## src/rtl/fetch_stage_if.sv

```systemverilog
// IF-stage bundle: instruction-memory request/response plus the IF/ID entry and decoded fields.
// master = fetch stage, slave = memory/decode side (testbench).
interface fetch_stage_if;
  logic        imem_read;
  logic [31:0] imem_address;
  logic [31:0] imem_rdata;
  logic        imem_resp;
  logic        id_ready;
  logic        redirect;
  logic [31:0] redirect_pc;
  logic        if_valid;
  logic [31:0] if_pc;
  logic [31:0] if_instr;
  logic [6:0]  opcode;
  logic [2:0]  funct3;
  logic [6:0]  funct7;
  logic [4:0]  rs1;
  logic [4:0]  rs2;
  logic [4:0]  rd;

  modport master (
    output imem_read, imem_address,
    input  imem_rdata, imem_resp,
    input  id_ready, redirect, redirect_pc,
    output if_valid, if_pc, if_instr,
    output opcode, funct3, funct7, rs1, rs2, rd
  );

  modport slave (
    input  imem_read, imem_address,
    output imem_rdata, imem_resp,
    output id_ready, redirect, redirect_pc,
    input  if_valid, if_pc, if_instr,
    input  opcode, funct3, funct7, rs1, rs2, rd
  );
endinterface

```

## src/rtl/fetch_stage.sv

```systemverilog
// RV32I fetch + IF/ID register; response at edge N is visible in cycle N+1 (fields are combinational).
// id_ready low parks one extra response in a skid entry and stops requesting; FETCH_PERF_EN adds perf counters.
module fetch_stage #(
  parameter logic [31:0] RESET_PC = 32'h40000060
) (
  input  logic          clk,
  input  logic          rst,
  fetch_stage_if.master bus
`ifdef FETCH_PERF_EN
  ,
  output logic [31:0]   perf_fetched,
  output logic [31:0]   perf_squashed
`endif
);

  typedef enum logic [1:0] {FETCH, HOLD, DROP} state_t;

  typedef struct packed {
    logic        vld;
    logic [31:0] pc;
    logic [31:0] instr;
  } entry_t;

  state_t      state_q, state_d;
  logic [31:0] pc_q, pc_d;
  logic [31:0] req_addr_q, req_addr_d;
  entry_t      out_q, out_d;
  entry_t      skid_q, skid_d;
  logic        imem_read_q, imem_read_d;

  logic [31:0] pc_inc;
  logic [31:0] redirect_pc_al;

  assign pc_inc         = pc_q + 32'd4;
  assign redirect_pc_al = {bus.redirect_pc[31:2], 2'b00};

  always_comb begin
    state_d    = state_q;
    pc_d       = pc_q;
    req_addr_d = req_addr_q;
    out_d      = out_q;
    skid_d     = skid_q;

    unique case (state_q)
      FETCH: begin
        if (bus.imem_resp) begin
          if (!out_q.vld || bus.id_ready) begin
            out_d = {1'b1, req_addr_q, bus.imem_rdata};
          end else begin
            skid_d  = {1'b1, req_addr_q, bus.imem_rdata};
            state_d = HOLD;
          end
          pc_d       = pc_inc;
          req_addr_d = pc_inc;
        end else if (bus.id_ready) begin
          out_d.vld = 1'b0;
        end
      end
      HOLD: begin
        if (bus.id_ready) begin
          out_d      = skid_q;
          skid_d.vld = 1'b0;
          state_d    = FETCH;
        end
      end
      DROP: begin
        if (bus.imem_resp) begin
          req_addr_d = pc_q;
          state_d    = FETCH;
        end
      end
      default: state_d = FETCH;
    endcase

    // A request still in flight must be drained before the new path is requested.
    if (bus.redirect) begin
      pc_d       = redirect_pc_al;
      out_d.vld  = 1'b0;
      skid_d.vld = 1'b0;
      if (state_q != HOLD && !bus.imem_resp) begin
        state_d    = DROP;
        req_addr_d = req_addr_q;
      end else begin
        req_addr_d = redirect_pc_al;
        state_d    = FETCH;
      end
    end

    imem_read_d = (state_d != HOLD);
  end

  always_ff @(posedge clk) begin
    if (!rst) begin
      state_q     <= FETCH;
      pc_q        <= RESET_PC;
      req_addr_q  <= RESET_PC;
      out_q       <= '0;
      skid_q      <= '0;
      imem_read_q <= 1'b1;
    end else begin
      state_q     <= state_d;
      pc_q        <= pc_d;
      req_addr_q  <= req_addr_d;
      out_q       <= out_d;
      skid_q      <= skid_d;
      imem_read_q <= imem_read_d;
    end
  end

  assign bus.imem_read    = imem_read_q;
  assign bus.imem_address = req_addr_q;
  assign bus.if_valid     = out_q.vld;
  assign bus.if_pc        = out_q.pc;
  assign bus.if_instr     = out_q.instr;
  assign bus.opcode       = out_q.vld ? out_q.instr[6:0] : 7'h00;
  assign bus.funct3       = out_q.instr[14:12];
  assign bus.funct7       = out_q.instr[31:25];
  assign bus.rs1          = out_q.instr[19:15];
  assign bus.rs2          = out_q.instr[24:20];
  assign bus.rd           = out_q.instr[11:7];

`ifdef FETCH_PERF_EN
  logic [31:0] perf_fetched_q, perf_fetched_d;
  logic [31:0] perf_squashed_q, perf_squashed_d;
  logic [1:0]  squash_inc;
  logic [32:0] fetched_sum, squashed_sum;

  always_comb begin
    squash_inc      = 2'd0;
    fetched_sum     = {1'b0, perf_fetched_q};
    squashed_sum    = {1'b0, perf_squashed_q};
    perf_fetched_d  = perf_fetched_q;
    perf_squashed_d = perf_squashed_q;
    if (bus.redirect) begin
      squash_inc = {1'b0, out_q.vld} + {1'b0, skid_q.vld}
                 + {1'b0, bus.imem_resp && state_q != HOLD};
      squashed_sum    = {1'b0, perf_squashed_q} + {31'd0, squash_inc};
      perf_squashed_d = squashed_sum[32] ? 32'hFFFF_FFFF : squashed_sum[31:0];
    end else if (state_q == FETCH && bus.imem_resp) begin
      fetched_sum    = {1'b0, perf_fetched_q} + 33'd1;
      perf_fetched_d = fetched_sum[32] ? 32'hFFFF_FFFF : fetched_sum[31:0];
    end
  end

  always_ff @(posedge clk) begin
    if (!rst) begin
      perf_fetched_q  <= '0;
      perf_squashed_q <= '0;
    end else begin
      perf_fetched_q  <= perf_fetched_d;
      perf_squashed_q <= perf_squashed_d;
    end
  end

  assign perf_fetched  = perf_fetched_q;
  assign perf_squashed = perf_squashed_q;
`endif

endmodule

```

## src/flat_wrapper.sv

```systemverilog
// flat-port wrapper written by rule: the top's interface ports become plain ports
module fetch_stage_flat 
#(
  parameter logic [31:0] RESET_PC = 32'h40000060
)
  (clk, rst, bus_imem_read, bus_imem_address, bus_imem_rdata, bus_imem_resp, bus_id_ready, bus_redirect, bus_redirect_pc, bus_if_valid, bus_if_pc, bus_if_instr, bus_opcode, bus_funct3, bus_funct7, bus_rs1, bus_rs2, bus_rd);
  fetch_stage_if bus_i ();
  input  logic clk;
  input  logic rst;
  output wire logic [$bits(bus_i.imem_read)-1:0] bus_imem_read;
  output wire logic [$bits(bus_i.imem_address)-1:0] bus_imem_address;
  input wire logic [$bits(bus_i.imem_rdata)-1:0] bus_imem_rdata;
  input wire logic [$bits(bus_i.imem_resp)-1:0] bus_imem_resp;
  input wire logic [$bits(bus_i.id_ready)-1:0] bus_id_ready;
  input wire logic [$bits(bus_i.redirect)-1:0] bus_redirect;
  input wire logic [$bits(bus_i.redirect_pc)-1:0] bus_redirect_pc;
  output wire logic [$bits(bus_i.if_valid)-1:0] bus_if_valid;
  output wire logic [$bits(bus_i.if_pc)-1:0] bus_if_pc;
  output wire logic [$bits(bus_i.if_instr)-1:0] bus_if_instr;
  output wire logic [$bits(bus_i.opcode)-1:0] bus_opcode;
  output wire logic [$bits(bus_i.funct3)-1:0] bus_funct3;
  output wire logic [$bits(bus_i.funct7)-1:0] bus_funct7;
  output wire logic [$bits(bus_i.rs1)-1:0] bus_rs1;
  output wire logic [$bits(bus_i.rs2)-1:0] bus_rs2;
  output wire logic [$bits(bus_i.rd)-1:0] bus_rd;
  assign bus_imem_read = bus_i.imem_read;
  assign bus_imem_address = bus_i.imem_address;
  assign bus_i.imem_rdata = bus_imem_rdata;
  assign bus_i.imem_resp = bus_imem_resp;
  assign bus_i.id_ready = bus_id_ready;
  assign bus_i.redirect = bus_redirect;
  assign bus_i.redirect_pc = bus_redirect_pc;
  assign bus_if_valid = bus_i.if_valid;
  assign bus_if_pc = bus_i.if_pc;
  assign bus_if_instr = bus_i.if_instr;
  assign bus_opcode = bus_i.opcode;
  assign bus_funct3 = bus_i.funct3;
  assign bus_funct7 = bus_i.funct7;
  assign bus_rs1 = bus_i.rs1;
  assign bus_rs2 = bus_i.rs2;
  assign bus_rd = bus_i.rd;
  fetch_stage #(.RESET_PC(RESET_PC)) u_core (.clk(clk), .rst(rst), .bus(bus_i));
endmodule
```

## config.mk

```make
export PLATFORM = asap7
export DESIGN_NAME = fetch_stage_flat
export DESIGN_NICKNAME = d
export VERILOG_FILES = /design/src/rtl/fetch_stage_if.sv /design/src/rtl/fetch_stage.sv /design/src/flat_wrapper.sv
export SDC_FILE = /design/constraint.sdc
export NUM_CORES = 1
export LEC_CHECK = 0
export BUFFER_PORTS_ARGS = -buffer_cell BUFx2_ASAP7_75t_R
export CAP_MARGIN = 30
export CORE_ASPECT_RATIO = 1.75
export CORE_MARGIN = 1.2
export CORE_UTILIZATION = 40
export CORNER = TC
export DETAILED_ROUTE_END_ITERATION = 6
export GPL_TIMING_DRIVEN = 0
export PLACE_DENSITY = 0.67
export SYNTH_ARGS = -nofsm -noshare
export SYNTH_HDL_FRONTEND = slang
export SYNTH_SLANG_ARGS = --single-unit
```

## constraint.sdc

```tcl
# times in ps, capacitances in fF
create_clock -name clk -period 261 [get_ports clk]
set_input_delay 65.25 -clock clk [delete_from_list [all_inputs] [get_ports clk]]
set_output_delay 65.25 -clock clk [all_outputs]
set_load 5 [all_outputs]
```

# --- Word level (Yosys, flattened, before mapping) ---
# Cells that the tools add are included.
classes:
  n_addsub: 1
  n_mux: 25
  bitwise: 2
  n_eq_ne: 13
  reduce_logical: 17
op_table:
  columns: ["cell", "n"]
  rows:
  - ["65-bit 2-to-1 mux", 4]
  - ["32-bit 2-to-1 mux", 7]
  - ["65-bit one-hot mux with 2 select lines", 1]
  - ["64-bit 2-to-1 mux", 1]
  - ["32-bit one-hot mux with 2 select lines", 1]
  - ["32-bit by 3-bit adder with 32-bit output (second input constant)", 1]
  - ["4-bit AND reduction", 4]
  - ["2-bit 2-to-1 mux", 6]
  - ["3-bit != test (second input constant)", 3]
  - ["2-bit != test (second input constant)", 4]
  - ["7-bit 2-to-1 mux", 1]
  - ["2-bit by 1-bit != test with 1-bit output (second input constant)", 3]
  - ["2-bit one-hot mux with 3 select lines", 1]
  - ["2-bit nonzero test", 3]
  - ["2-bit AND reduction", 2]
  - ["3-bit by 2-bit != test with 1-bit output (second input constant)", 1]
  - ["3-bit AND reduction", 1]
  - ["3-bit nonzero test", 1]
  - ["2-bit by 1-bit == test with 1-bit output (second input constant)", 1]
  - ["2-bit == test (second input constant)", 1]
  - ["1-bit zero test", 2]
  - ["2-bit zero test", 1]
  - ["1-bit 2-to-1 mux", 2]
  - ["1-bit NOT", 2]
  - ["other kinds (4)", 4]
totals:
  elab_cells: 69
  output_inout_bits: 130
  inputBits: 69
  regBits: 197

# --- Depth between registers and ports, before layout ---
# Gate-level depths: netlist (run 1).
logic_depth:
  depth_word: 7
  ltp_mapped: 8
  ltp_nobuf: 5

# --- Least setup slack after synthesis (run 1) ---
# Ideal clock, no wire load.
synth_timing:
  path_kind: "flip-flop to flip-flop"
  startpoint: "register u_core.pc_q[6]"
  endpoint: "register u_core.pc_q[20]"
  synth_period_minus_slack_ps: 296.0
  path_stages_with_launch: 8
  t_arrival_ps: 277.5
  setup_time_ps: 18.5
  required_time_ps: 242.5
  path_buffers: 2
  slack_ps: -35.0
  cell_sequence: "DFFHQNx1 -> BUFx6f -> OR4x2 -> OR3x2 -> BUFx6f -> OR5x1 -> AOI21x1 -> OA21x2"
synth_via:
  elab_chain_len: 4
synth_rtl:
  columns: ["item", "line", "rtl"]
  rows:
  - ["from (decl)", "fetch_stage.sv:25", "logic [31:0] pc_q, pc_d;"]
  - ["from (signal assigned)", "fetch_stage.sv:102", "pc_q <= pc_d;"]
  - ["32-bit by 3-bit adder with 32-bit output", "fetch_stage.sv:34", "assign pc_inc = pc_q + 32'd4;"]
  - ["32-bit 2-to-1 mux", "fetch_stage.sv:46", "if (bus.imem_resp) begin"]
  - ["32-bit 2-to-1 mux", "fetch_stage.sv:44", "unique case (state_q)"]
  - ["32-bit 2-to-1 mux", "fetch_stage.sv:76", "if (bus.redirect) begin"]
# No other way between the ends. The select of a mux whose other input is x is not followed.
# A chain may end at the register's enable or synchronous reset.

# --- Worst setup path after layout (run 1) ---
layout_timing:
  startpoint: "register u_core.pc_q[7]"
  endpoint: "register u_core.pc_q[16]"
# Same word-level chain as after synthesis.

==> results of run 1 <==
sequential cells by signal, indices dropped and copies added (netlist names):
register                 count
u_core.pc_q                 30
u_core.skid_q               63
u_core.bus.if_valid          1
u_core.state_q               2
u_core.bus.imem_address     30
u_core.bus.if_pc            30
u_core.bus.if_instr         32
u_core.bus.imem_read         1
stage by stage:
stage | cell area, um2 | power (uW) | hold WS, ps | setup slack [ps]
2_1_floorplan | 147 | 1330 | 56.4 | -34.2
3_3_place_gp | 167 | 1450 | 58.8 | -58.0
3_5_place_dp | 167 | 1450 | 59.6 | -58.3
4_1_cts | 179 | 2370 | 5.25 | -50.0
5_1_grt | 185 | 2450 | 7.59 | -50.4
6_report | 185 | 2400 | 8.40 | -48.1
Yosys cell counts, drive strengths merged, types with 3 or more instances:
library cell / n / area, um2
OA211: 147 / 17.1
NOR2: 46 / 4.02
AO221: 4 / 0.583
AOI221: 4 / 0.816
OAI21: 11 / 1.28
OA21: 91 / 9.29
AOI21: 7 / 0.816
NOR3: 7 / 1.12
DFFHQN: 189 / 55.1
INV: 123 / 5.38
OA31: 3 / 0.656
OR3: 49 / 4.32
AND3: 29 / 2.54
OR2: 8 / 0.700
AND2: 22 / 1.92
AND4: 9 / 0.919
XOR2: 11 / 1.76
AO21: 136 / 11.9
XNOR2: 11 / 1.76
NAND2: 107 / 9.36
OR5: 6 / 0.700
BUF: 135 / 10.1
AOI211: 6 / 1.05
OR4: 20 / 2.06
per-layer routing:
metal / wire (um) / global-route usage / vias up
M1: - / - / 4602
M2: 1350 / 0.196 / 6290
M3: 2310 / 0.244 / 721
M4: 398 / 0.0316 / 137
M5: 184 / 0.0374 / 0
M6: 0 / 0 / 0
M7: 0 / 0 / -
area by class of cell:
type	instances	area, um2	share of cell area
well taps	186	5.42	0.0294
tie cells	4	0.175	0.000948
clock buffers	21	6.18	0.0335
repair buffers	243	21.1	0.115
clock inverters	11	1.57	0.00853
plain buffers	131	12.1	0.0658
inverters	123	5.72	0.0310
multi-input cells	743	77.0	0.417
flip-flops and latches	189	55.1	0.299
worst max path at each step:
stage                    from                          end  slack, ps
6_report       u_core.pc_q[7]              u_core.pc_q[16]        -48
5_1_grt        u_core.pc_q[6]  u_core.bus.imem_address[29]        -50
4_1_cts        u_core.pc_q[6]  u_core.bus.imem_address[28]        -50
3_5_place_dp    bus_imem_resp            u_core.skid_q[36]        -58
3_3_place_gp    bus_imem_resp            u_core.skid_q[36]        -58
2_1_floorplan  u_core.pc_q[6]              u_core.pc_q[20]        -34
cell usage in the layout, fill, tap and decap left out, drive strengths merged, types with 7 or more instances in the layout:
| cell | Yosys | routed |
|---|---|---|
| BUF | 135 | 395 |
| OA211 | 147 | 147 |
| NOR3 | 7 | 7 |
| OA21 | 91 | 91 |
| OR2 | 8 | 8 |
| NAND2 | 107 | 107 |
| INV | 123 | 132 |
| OAI21 | 11 | 11 |
| NOR2 | 46 | 46 |
| AND3 | 29 | 29 |
| DFFHQN | 189 | 189 |
| AOI21 | 7 | 7 |
| AO21 | 136 | 136 |
| AND4 | 9 | 9 |
| XOR2 | 11 | 11 |
| OR4 | 20 | 20 |
| OR3 | 49 | 49 |
| AND2 | 22 | 22 |
| XNOR2 | 11 | 11 |
tightest hold or removal path, cell delays in order:
cell and delay (ps):
BUFx2 17, NAND2x1 11, AOI21x1 10
power groups by stage:
stage / sequential, uW / clock [uW] / combinational [uW]
final: 954 / 918 / 523
after floorplan: 974 / 0 / 357
after detailed placement: 978 / 0 / 474
after global placement: 977 / 0 / 472
after global routing: 956 / 948 / 543
after CTS: 954 / 923 / 492
what timing repair did:
item                                    CTS  global route
setup buffers                            16            27
hold buffers                              0             0
pin swaps                                31            68
endpoints found under the setup margin  207           218
gates cloned                              3             7
hold endpoints to repair                  0             0
resized for setup                       108           113
kinds of logic (layout without fill, tap and decap cells):
logic type                 count (synthesis)  after routing  share of synthesized area
AOI/OAI and AO/OA                        415            415                      0.303
xor gates and xnor gates                  22             22                     0.0240
adders and majority gates                  1              1                   0.000894
buffers and inverters                    258            529                      0.106
DFF                                      189            189                      0.375
other                                      1              4                   0.000298
and+or+nand+nor                          305            305                      0.190
==> run metrics, run 1 <==
status finished, violations left; failing checks negative setup slack; Lkg Pwr approximately 0.18 uW; Starting Density 0.406; WS Path Type reg2reg; CP max-delay cell DFFHQNx1; CP startpoint kind flip-flop; TritonCTS Buffers 17; clk slew on worst S/H paths about 16 ps; Max Fanout on Critical Path 6; CP Capture Type flip-flop; dpl cells roughly 1.6k; CTS tree done; core area approximately 360 um2; IO Pins between 150 and 200; Seq/Total Area, Yosys 0.375; Die W between 15 and 20 um; Worst Path Buf+Inv 2; H-Tree Depth 4; Max-slew headroom 0.742; GPL Wtd Cong around 0.57; RR Endpoint u_core.pc_q[16]; Die H about 28 um; min-delay worst type in2reg; worst path cell trace OR4x2 -> OR3x2 -> BUFx6f -> BUFx4f -> OR3x1 -> NAND2x1 -> AO32x1; async set-reset flop share out of synthesis 0; final cell count without fillers 1651; Antenna diodes 0; Hold Crit Endpoint u_core.pc_q[12]; drt pass-1 iters 4; synthesized cell area about 150 um2; Avg Inst Size Synth approximately 0.12 um2; Layout Nets 1521; clock power share 0.383; Cell Int Power roughly 1700 uW; Final min period slightly above 300 ps; Hold Path Stages 3; Clk Latency, worst-skew pair between 80 and 90 ps; period utilization 1.18; Max Cap Viol 0; count of cell types in the netlist 36; Overflow after GRT 0; DRT Wirelength 4240 um; GRT Util Overall 0.106; clk_skew roughly 7.5 ps; worst r2r src u_core.pc_q[7]; worst reg-to-reg path cell count 7; DRC viols 0; Final Setup Violations 120; Setup WS post-layout -48.1 ps; Synth Instances around 1.2k; top_reg_cell synth DFFHQNx1; NetSw between 600 and 700 uW; CP delay by family, top simple AND/OR/NAND/NOR gates; crit-path max cell delay approximately 65 ps; Max Slew Vio Count 0; largest net degree at the start of global routing 18; worst-margin pin slew 82.7 ps; CTS Sinks between 150 and 200; flops & latches, synth between 150 and 200; root buffer cell BUFx8; Logic pwr share 0.218; die area 468 um2; VDD IR max between 5 and 6 mV; vias in the first global route approximately 11k; port buffer count between 150 and 200; dpl hpwl approximately 3300 um; CP arrival 374 ps; clk buf depth 2; placement row count slightly above 90; number of vias per cell 7.12; antenna viol nets, final 0; Max Freq about 3.2 GHz; DRT iter0 DRCs roughly 190; critical path depth in cells 7; area grow syn2layout 25.7%; switching share of power 0.289; fin util 0.510; flop2flop setup slack -48 ps; Cell Pwr Density approximately 13000 nW/um2; vias approximately 12k; first-pass GRT wire length slightly above 6000 um; hold_sp bus_redirect_pc[12]; WP data required around 330 ps; mean routed wirelength per cell about 2.6 um; Fin Setup TNS -3009 ps; fillcell total between 1.5k and 2k; Seq pwr share 0.398; layout cell share with drive strength beyond 1 0.507; final number of hold-violating endpoints 0; RSZ-0062 raised after global routing yes; Synth Warn # 1
Power figures use the tool's default switching activity.
==> run 2: changes to the inputs <==
--- a/config.mk
+++ b/config.mk
@@ -13,7 +13,9 @@
 export CORNER = TC
 export DETAILED_ROUTE_END_ITERATION = 6
 export GPL_TIMING_DRIVEN = 0
+export HOLD_SLACK_MARGIN = 10.0
 export PLACE_DENSITY = 0.67
+export SKIP_LAST_GASP = 1
 export SYNTH_ARGS = -nofsm -noshare
 export SYNTH_HDL_FRONTEND = slang
 export SYNTH_SLANG_ARGS = --single-unit
==> run 2 against run 1 <==
  * The flow still finishes with violations (negative setup slack)
  * Sequential share of layout area fell by 0.10 points
  * Via count increased by 0.18%
  * Global-route usage about the same
  * Routed wire length increased by 0.28%
==> run metrics, run 2 (synthesis results as in run 1) <==
Max Freq 3.24 GHz (was 3.23 GHz); Clk Latency, worst-skew pair 82 ps (about the same); number of vias per cell 7.10 (was 7.12); clk slew on worst S/H paths 15 ps (was 16 ps); Max Fanout on Critical Path 6 (unchanged); Die W 16.9 um (unchanged); failing checks negative setup slack (unchanged); mean routed wirelength per cell 2.57 um (about the same); core area 362 um2 (unchanged); dpl hpwl 3250 um (unchanged); Layout Nets 1527 (was 1521); CP arrival 381 ps (was 374 ps); commonest non-fill, non-tap cells in the layout 233 x BUFx2, 187 x DFFHQNx1, 147 x OA211x2, 135 x AO21x1, 106 x NAND2x1 (was 228 x BUFx2, 187 x DFFHQNx1, 147 x OA211x2, 134 x AO21x1, 106 x NAND2x1); Starting Density 0.406 (unchanged); DRT Wirelength 4260 um (was 4240 um); drt pass-1 iters 5 (was 4); Fin Setup TNS -2856 ps (was -3009 ps); WP data required 334 ps (was 326 ps); Overflow after GRT 0 (unchanged); Antenna diodes 0 (unchanged); DRC viols 0 (unchanged); WS Path Type reg2reg (unchanged); Final Setup Violations 121 (was 120); status finished, violations left (unchanged); clk_skew 7.23 ps (was 7.53 ps); largest net degree at the start of global routing 18 (unchanged); DR WL M3 2320 um (was 2310 um); IO Pins 199 (unchanged); worst-margin pin slew 81.0 ps (was 82.7 ps); port buffer count 190 (unchanged); Max Cap Viol 0 (unchanged); Die H 27.7 um (unchanged); Seq pwr share 0.398 (about the same); vias 11.8k (about the same); min-delay worst type in2reg (unchanged); Tot Pwr 2400 uW (about the same); TritonCTS Buffers 17 (unchanged); H-Tree Depth 4 (unchanged); DRT iter0 DRCs 164 (was 186); layout cell share with drive strength beyond 1 0.508 (was 0.507); GRT Util Overall 0.106 (about the same); Max Slew Vio Count 0 (unchanged); Max-slew headroom 0.747 (was 0.742); Setup WS post-layout -47.2 ps (was -48.1 ps); RSZ-0062 raised after global routing yes (unchanged); clk buf depth 2 (unchanged); DR top layer M5 (unchanged); period utilization 1.18 (about the same); M2 WL 1350 um (about the same); wire length on M4 400 um (was 398 um); first-pass GRT wire length 6060 um (was 6070 um); area grow syn2layout 26.1% (was 25.7%); switching share of power 0.289 (about the same); VDD IR max 5.76 mV (was 5.79 mV); max reg flops 63 (unchanged); NetSw 692 uW (was 693 uW); CP startpoint kind flip-flop (unchanged); root buffer cell BUFx8 (unchanged); most common cell after layout, fill and taps aside BUFx2 (unchanged); Largest Register u_core.skid_q (unchanged); clock power share 0.382 (was 0.383); CTS Sinks 189 (unchanged); Logic pwr share 0.219 (was 0.218); fillcell total 1896 (was 1904); vias in the first global route 10.8k (about the same); GPL Wtd Cong 0.566 (unchanged); antenna viol nets, final 0 (unchanged); Lkg Pwr 0.182 uW (was 0.181 uW); die area 468 um2 (unchanged); pre-CTS setup slack -58.3 ps (unchanged); Cell Pwr Density 12900 nW/um2 (was 13000 nW/um2); Final min period 308 ps (was 309 ps); placement row count 93 (unchanged); CP Capture Type flip-flop (unchanged); CTS tree done (unchanged); Cell Int Power 1700 uW (about the same); final number of hold-violating endpoints 0 (unchanged)
-- run 2: power by group through the flow --
stage | clock [uW] | sequential [uW] | combinational [uW]
2_1_floorplan | 0 | 974 | 357
3_3_place_gp | 0 | 977 | 472
3_5_place_dp | 0 | 978 | 474
4_1_cts | 923 | 954 | 492
5_1_grt | 948 | 956 | 546
6_report | 916 | 955 | 525
-- run 2: cell type report --
cell class              instances  area, um2  share of cell area
flip-flops and latches        189       55.1               0.298
multi-input cells             743       77.0               0.416
inverters                     123       5.72              0.0309
clock inverters                11       1.57             0.00850
repair buffers                248       21.7               0.117
well taps                     186       5.42              0.0293
plain buffers                 132       12.2              0.0661
clock buffers                  21       6.18              0.0334
tie cells                       4      0.175            0.000945
-- run 2: layer usage --
metal  track usage  vias up
M5          0.0374        0
M4          0.0316      133
M3           0.243      682
M6               0        0
M2           0.196     6342
M7               0        -
M1               -     4614
-- run 2: path summary, 6_finish.rpt --
kind | startpoint | to | slack (ps) | depth (start not counted)
setup / recovery | u_core.pc_q[7] | u_core.bus.imem_address[29] | -47 | 6
hold / removal | bus_imem_rdata[21] | u_core.skid_q[21] | 17 | 2
setup reg to reg | u_core.pc_q[7] | u_core.bus.imem_address[29] | -47 | 6
hold reg to reg | u_core.bus.imem_address[7] | u_core.bus.imem_address[7] | 60 | 1
-- run 2: stage by stage --
| step | util | cell area, um2 | hold WS [ps] | std cells |
|---|---|---|---|---|
| final | 0.511 | 185 | 16.6 | 1657 |
| after global routing | 0.511 | 185 | 12.6 | 1657 |
| after floorplan | - | 147 | 56.4 | 1194 |
| after CTS | 0.493 | 179 | 13.6 | 1621 |
| after global placement | 0.460 | 167 | 58.8 | 1570 |
| after detailed placement | 0.460 | 167 | 59.6 | 1570 |
-- run 2: critical path, cell delays in order (launching register included) --
cell      delay (ps)
DFFHQNx1          65
OR4x2             61
OR3x2             45
BUFx6f            23
OR3x2             44
OA211x2           35
OA21x2            24
-- run 2: repair_timing --
item / in CTS / in global routing
resized for setup: 105 / 120
hold buffers: 1 / 0
endpoints found under the setup margin: 207 / 225
hold endpoints to repair: 1 / 0
setup buffers: 16 / 30
gates cloned: 3 / 8
pin swaps: 26 / 61
==> run 3: changes to the inputs <==
--- a/config.mk
+++ b/config.mk
@@ -9,12 +9,12 @@
 export CAP_MARGIN = 30
 export CORE_ASPECT_RATIO = 1.75
 export CORE_MARGIN = 1.2
-export CORE_UTILIZATION = 40
+export CORE_UTILIZATION = 25
 export CORNER = TC
 export DETAILED_ROUTE_END_ITERATION = 6
 export GPL_TIMING_DRIVEN = 0
 export HOLD_SLACK_MARGIN = 10.0
-export PLACE_DENSITY = 0.67
+export PLACE_DENSITY = 0.48
 export SKIP_LAST_GASP = 1
 export SYNTH_ARGS = -nofsm -noshare
 export SYNTH_HDL_FRONTEND = slang
==> run 3 against run 2 <==
  * Critical path type unchanged
  * First-iteration DRC count down 0.61%
  * Routed wire length up 14%
  * Cell count up 4.0%
  * The flow still finishes with violations (negative setup slack)
  * Maximum frequency down 0.80%
==> run metrics, run 3 (synthesis results as in run 1) <==
H-Tree Depth 4 (unchanged); failing checks negative setup slack (unchanged); most common cell after layout, fill and taps aside BUFx2 (unchanged); root buffer cell BUFx8 (unchanged); Antenna diodes 0 (unchanged); fin util 0.335 (was 0.511); Max Fanout on Critical Path 6 (unchanged); Max Cap Viol 0 (unchanged); Final Cell Area 195 um2 (was 185 um2); port buffer count 190 (unchanged); clk buf depth 2 (unchanged); RR Endpoint u_core.pc_q[28] (was u_core.bus.imem_address[29]); Lkg Pwr 0.204 uW (was 0.182 uW); CTS Sinks 189 (unchanged); Starting Density 0.252 (was 0.406); Placed Area 168 um2 (was 167 um2); WP data required 327 ps (was 334 ps); worst-margin pin slew 83.3 ps (was 81.0 ps); Hold Crit Endpoint u_core.skid_q[22] (was u_core.skid_q[21]); period utilization 1.19 (was 1.18); status finished, violations left (unchanged); clk slew on worst S/H paths 16 ps (was 15 ps); Final Setup Violations 130 (was 121); die area 714 um2 (was 468 um2); drt pass-1 iters 4 (was 5); GRT Util Overall 0.0778 (was 0.106); pre-CTS setup slack -62.0 ps (was -58.3 ps); TritonCTS Buffers 17 (unchanged); Layout Nets 1544 (was 1527); antenna viol nets, final 0 (unchanged); Hold Path Stages 2 (unchanged); largest net degree at the start of global routing 17 (was 18); worst reg-to-reg path cell count 6 (unchanged); DRT iter0 DRCs 163 (was 164); commonest non-fill, non-tap cells in the layout 218 x BUFx2, 189 x DFFHQNx1, 147 x OA211x2, 135 x AO21x1, 99 x NAND2x1 (was 233 x BUFx2, 187 x DFFHQNx1, 147 x OA211x2, 135 x AO21x1, 106 x NAND2x1); DRT Wirelength 4830 um (was 4260 um); Final min period 311 ps (was 308 ps); Max Slew Vio Count 0 (unchanged); core area 582 um2 (was 362 um2); GPL Wtd Cong 0.613 (was 0.566); dpl hpwl 3680 um (was 3250 um); final cell count without fillers 1723 (was 1657); area grow syn2layout 32.5% (was 26.1%); Die W 20.7 um (was 16.9 um); RSZ-0062 raised after global routing yes (unchanged); Overflow after GRT 0 (unchanged); min-delay worst type in2reg (unchanged); max reg flops 63 (unchanged); CTS tree done (unchanged); Clk Latency, worst-skew pair 82 ps (about the same); first-pass GRT wire length 6710 um (was 6060 um); vias 12.0k (was 11.8k); WS Path Type reg2reg (unchanged); fillcell total 2754 (was 1896); Die H 34.5 um (was 27.7 um); CP Capture Type flip-flop (unchanged); DRC viols 0 (unchanged); Setup WS post-layout -49.7 ps (was -47.2 ps); VDD IR max 5.42 mV (was 5.76 mV); placement row count 118 (was 93); clk_skew 7.97 ps (was 7.23 ps); IO Pins 199 (unchanged); flop2flop setup slack -50 ps (was -47 ps); layout cell share with drive strength beyond 1 0.526 (was 0.508); Max Freq 3.22 GHz (was 3.24 GHz); final number of hold-violating endpoints 0 (unchanged); vias in the first global route 10.8k (about the same); number of vias per cell 6.94 (was 7.10); FF+latch area 55.1 um2 (about the same); CP arrival 377 ps (was 381 ps); worst r2r src u_core.pc_q[9] (was u_core.pc_q[7]); Max-slew headroom 0.740 (was 0.747); CP startpoint kind flip-flop (unchanged); hold_sp bus_imem_rdata[22] (was bus_imem_rdata[21]); mean routed wirelength per cell 2.80 um (was 2.57 um); Largest Register u_core.skid_q (unchanged); dpl cells 1620 (was 1570); multi-input logic area 77.9 um2 (was 77.0 um2); Cell Pwr Density 13200 nW/um2 (was 12900 nW/um2); Fin Hold WS 16.2 ps (was 16.6 ps); crit path launch u_core.pc_q[9] (was u_core.pc_q[7])
run 3: what timing repair did:
| item | in CTS | in global routing |
|---|---|---|
| gates cloned | 4 | 14 |
| endpoints found under the hold margin | 2 | 0 |
| resized for setup | 155 | 182 |
| hold buffers | 2 | 0 |
| setup buffers | 32 | 30 |
| pin swaps | 33 | 89 |
| setup endpoints to repair | 220 | 208 |
run 3: cell type report:
class,instances,area share
Buffer,126,0.0681
Clock buffer,26,0.0426
Clock inverter,5,0.00367
Inverter,123,0.0303
Multi-Input combinational cell,743,0.400
Sequential cell,189,0.283
Tap cell,236,0.0354
Tie cell,4,0.000899
Timing Repair Buffer,271,0.136
run 3: worst max path at each step:
stage,to,cells past startpoint
finish,u_core.pc_q[28],6
global route,u_core.bus.imem_address[23],6
CTS,u_core.bus.imem_address[17],7
detailed placement,u_core.skid_q[36],7
global placement,u_core.skid_q[38],7
floorplan,u_core.pc_q[20],7
run 3: critical path, stage by stage (launching register included):
cell and delay [ps]:
DFFHQNx1 62, OR4x2 59, OR3x2 52, BUFx6f 29, OR3x1 43, AOI221x1 19
OA21x2 26
run 3: layer usage:
| metal | vias up | part of all wire | wire length (um) | track usage |
|---|---|---|---|---|
| M3 | 625 | 0.55 | 2630 | 0.177 |
| M1 | 4647 | - | - | - |
| M2 | 6587 | 0.35 | 1680 | 0.151 |
| M6 | 0 | 0 | 0 | 0 |
| M5 | 0 | 0.033 | 160 | 0.0231 |
| M4 | 104 | 0.075 | 360 | 0.0229 |
| M7 | - | 0 | 0 | 0 |
run 3: where the power goes:
group / internal [uW] / switching [uW] / total [uW]
registers: 925 / 31.0 / 956
clock network: 694 / 385 / 1080
logic: 261 / 281 / 541
run 3: through the flow:
| step | setup TNS [ps] | total power [uW] |
|---|---|---|
| floorplan | -610 | 1330 |
| global placement | -7581 | 1460 |
| finish | -2782 | 2580 |
| detailed placement | -7522 | 1460 |
| CTS | -2706 | 2560 |
| global route | -3963 | 2640 |
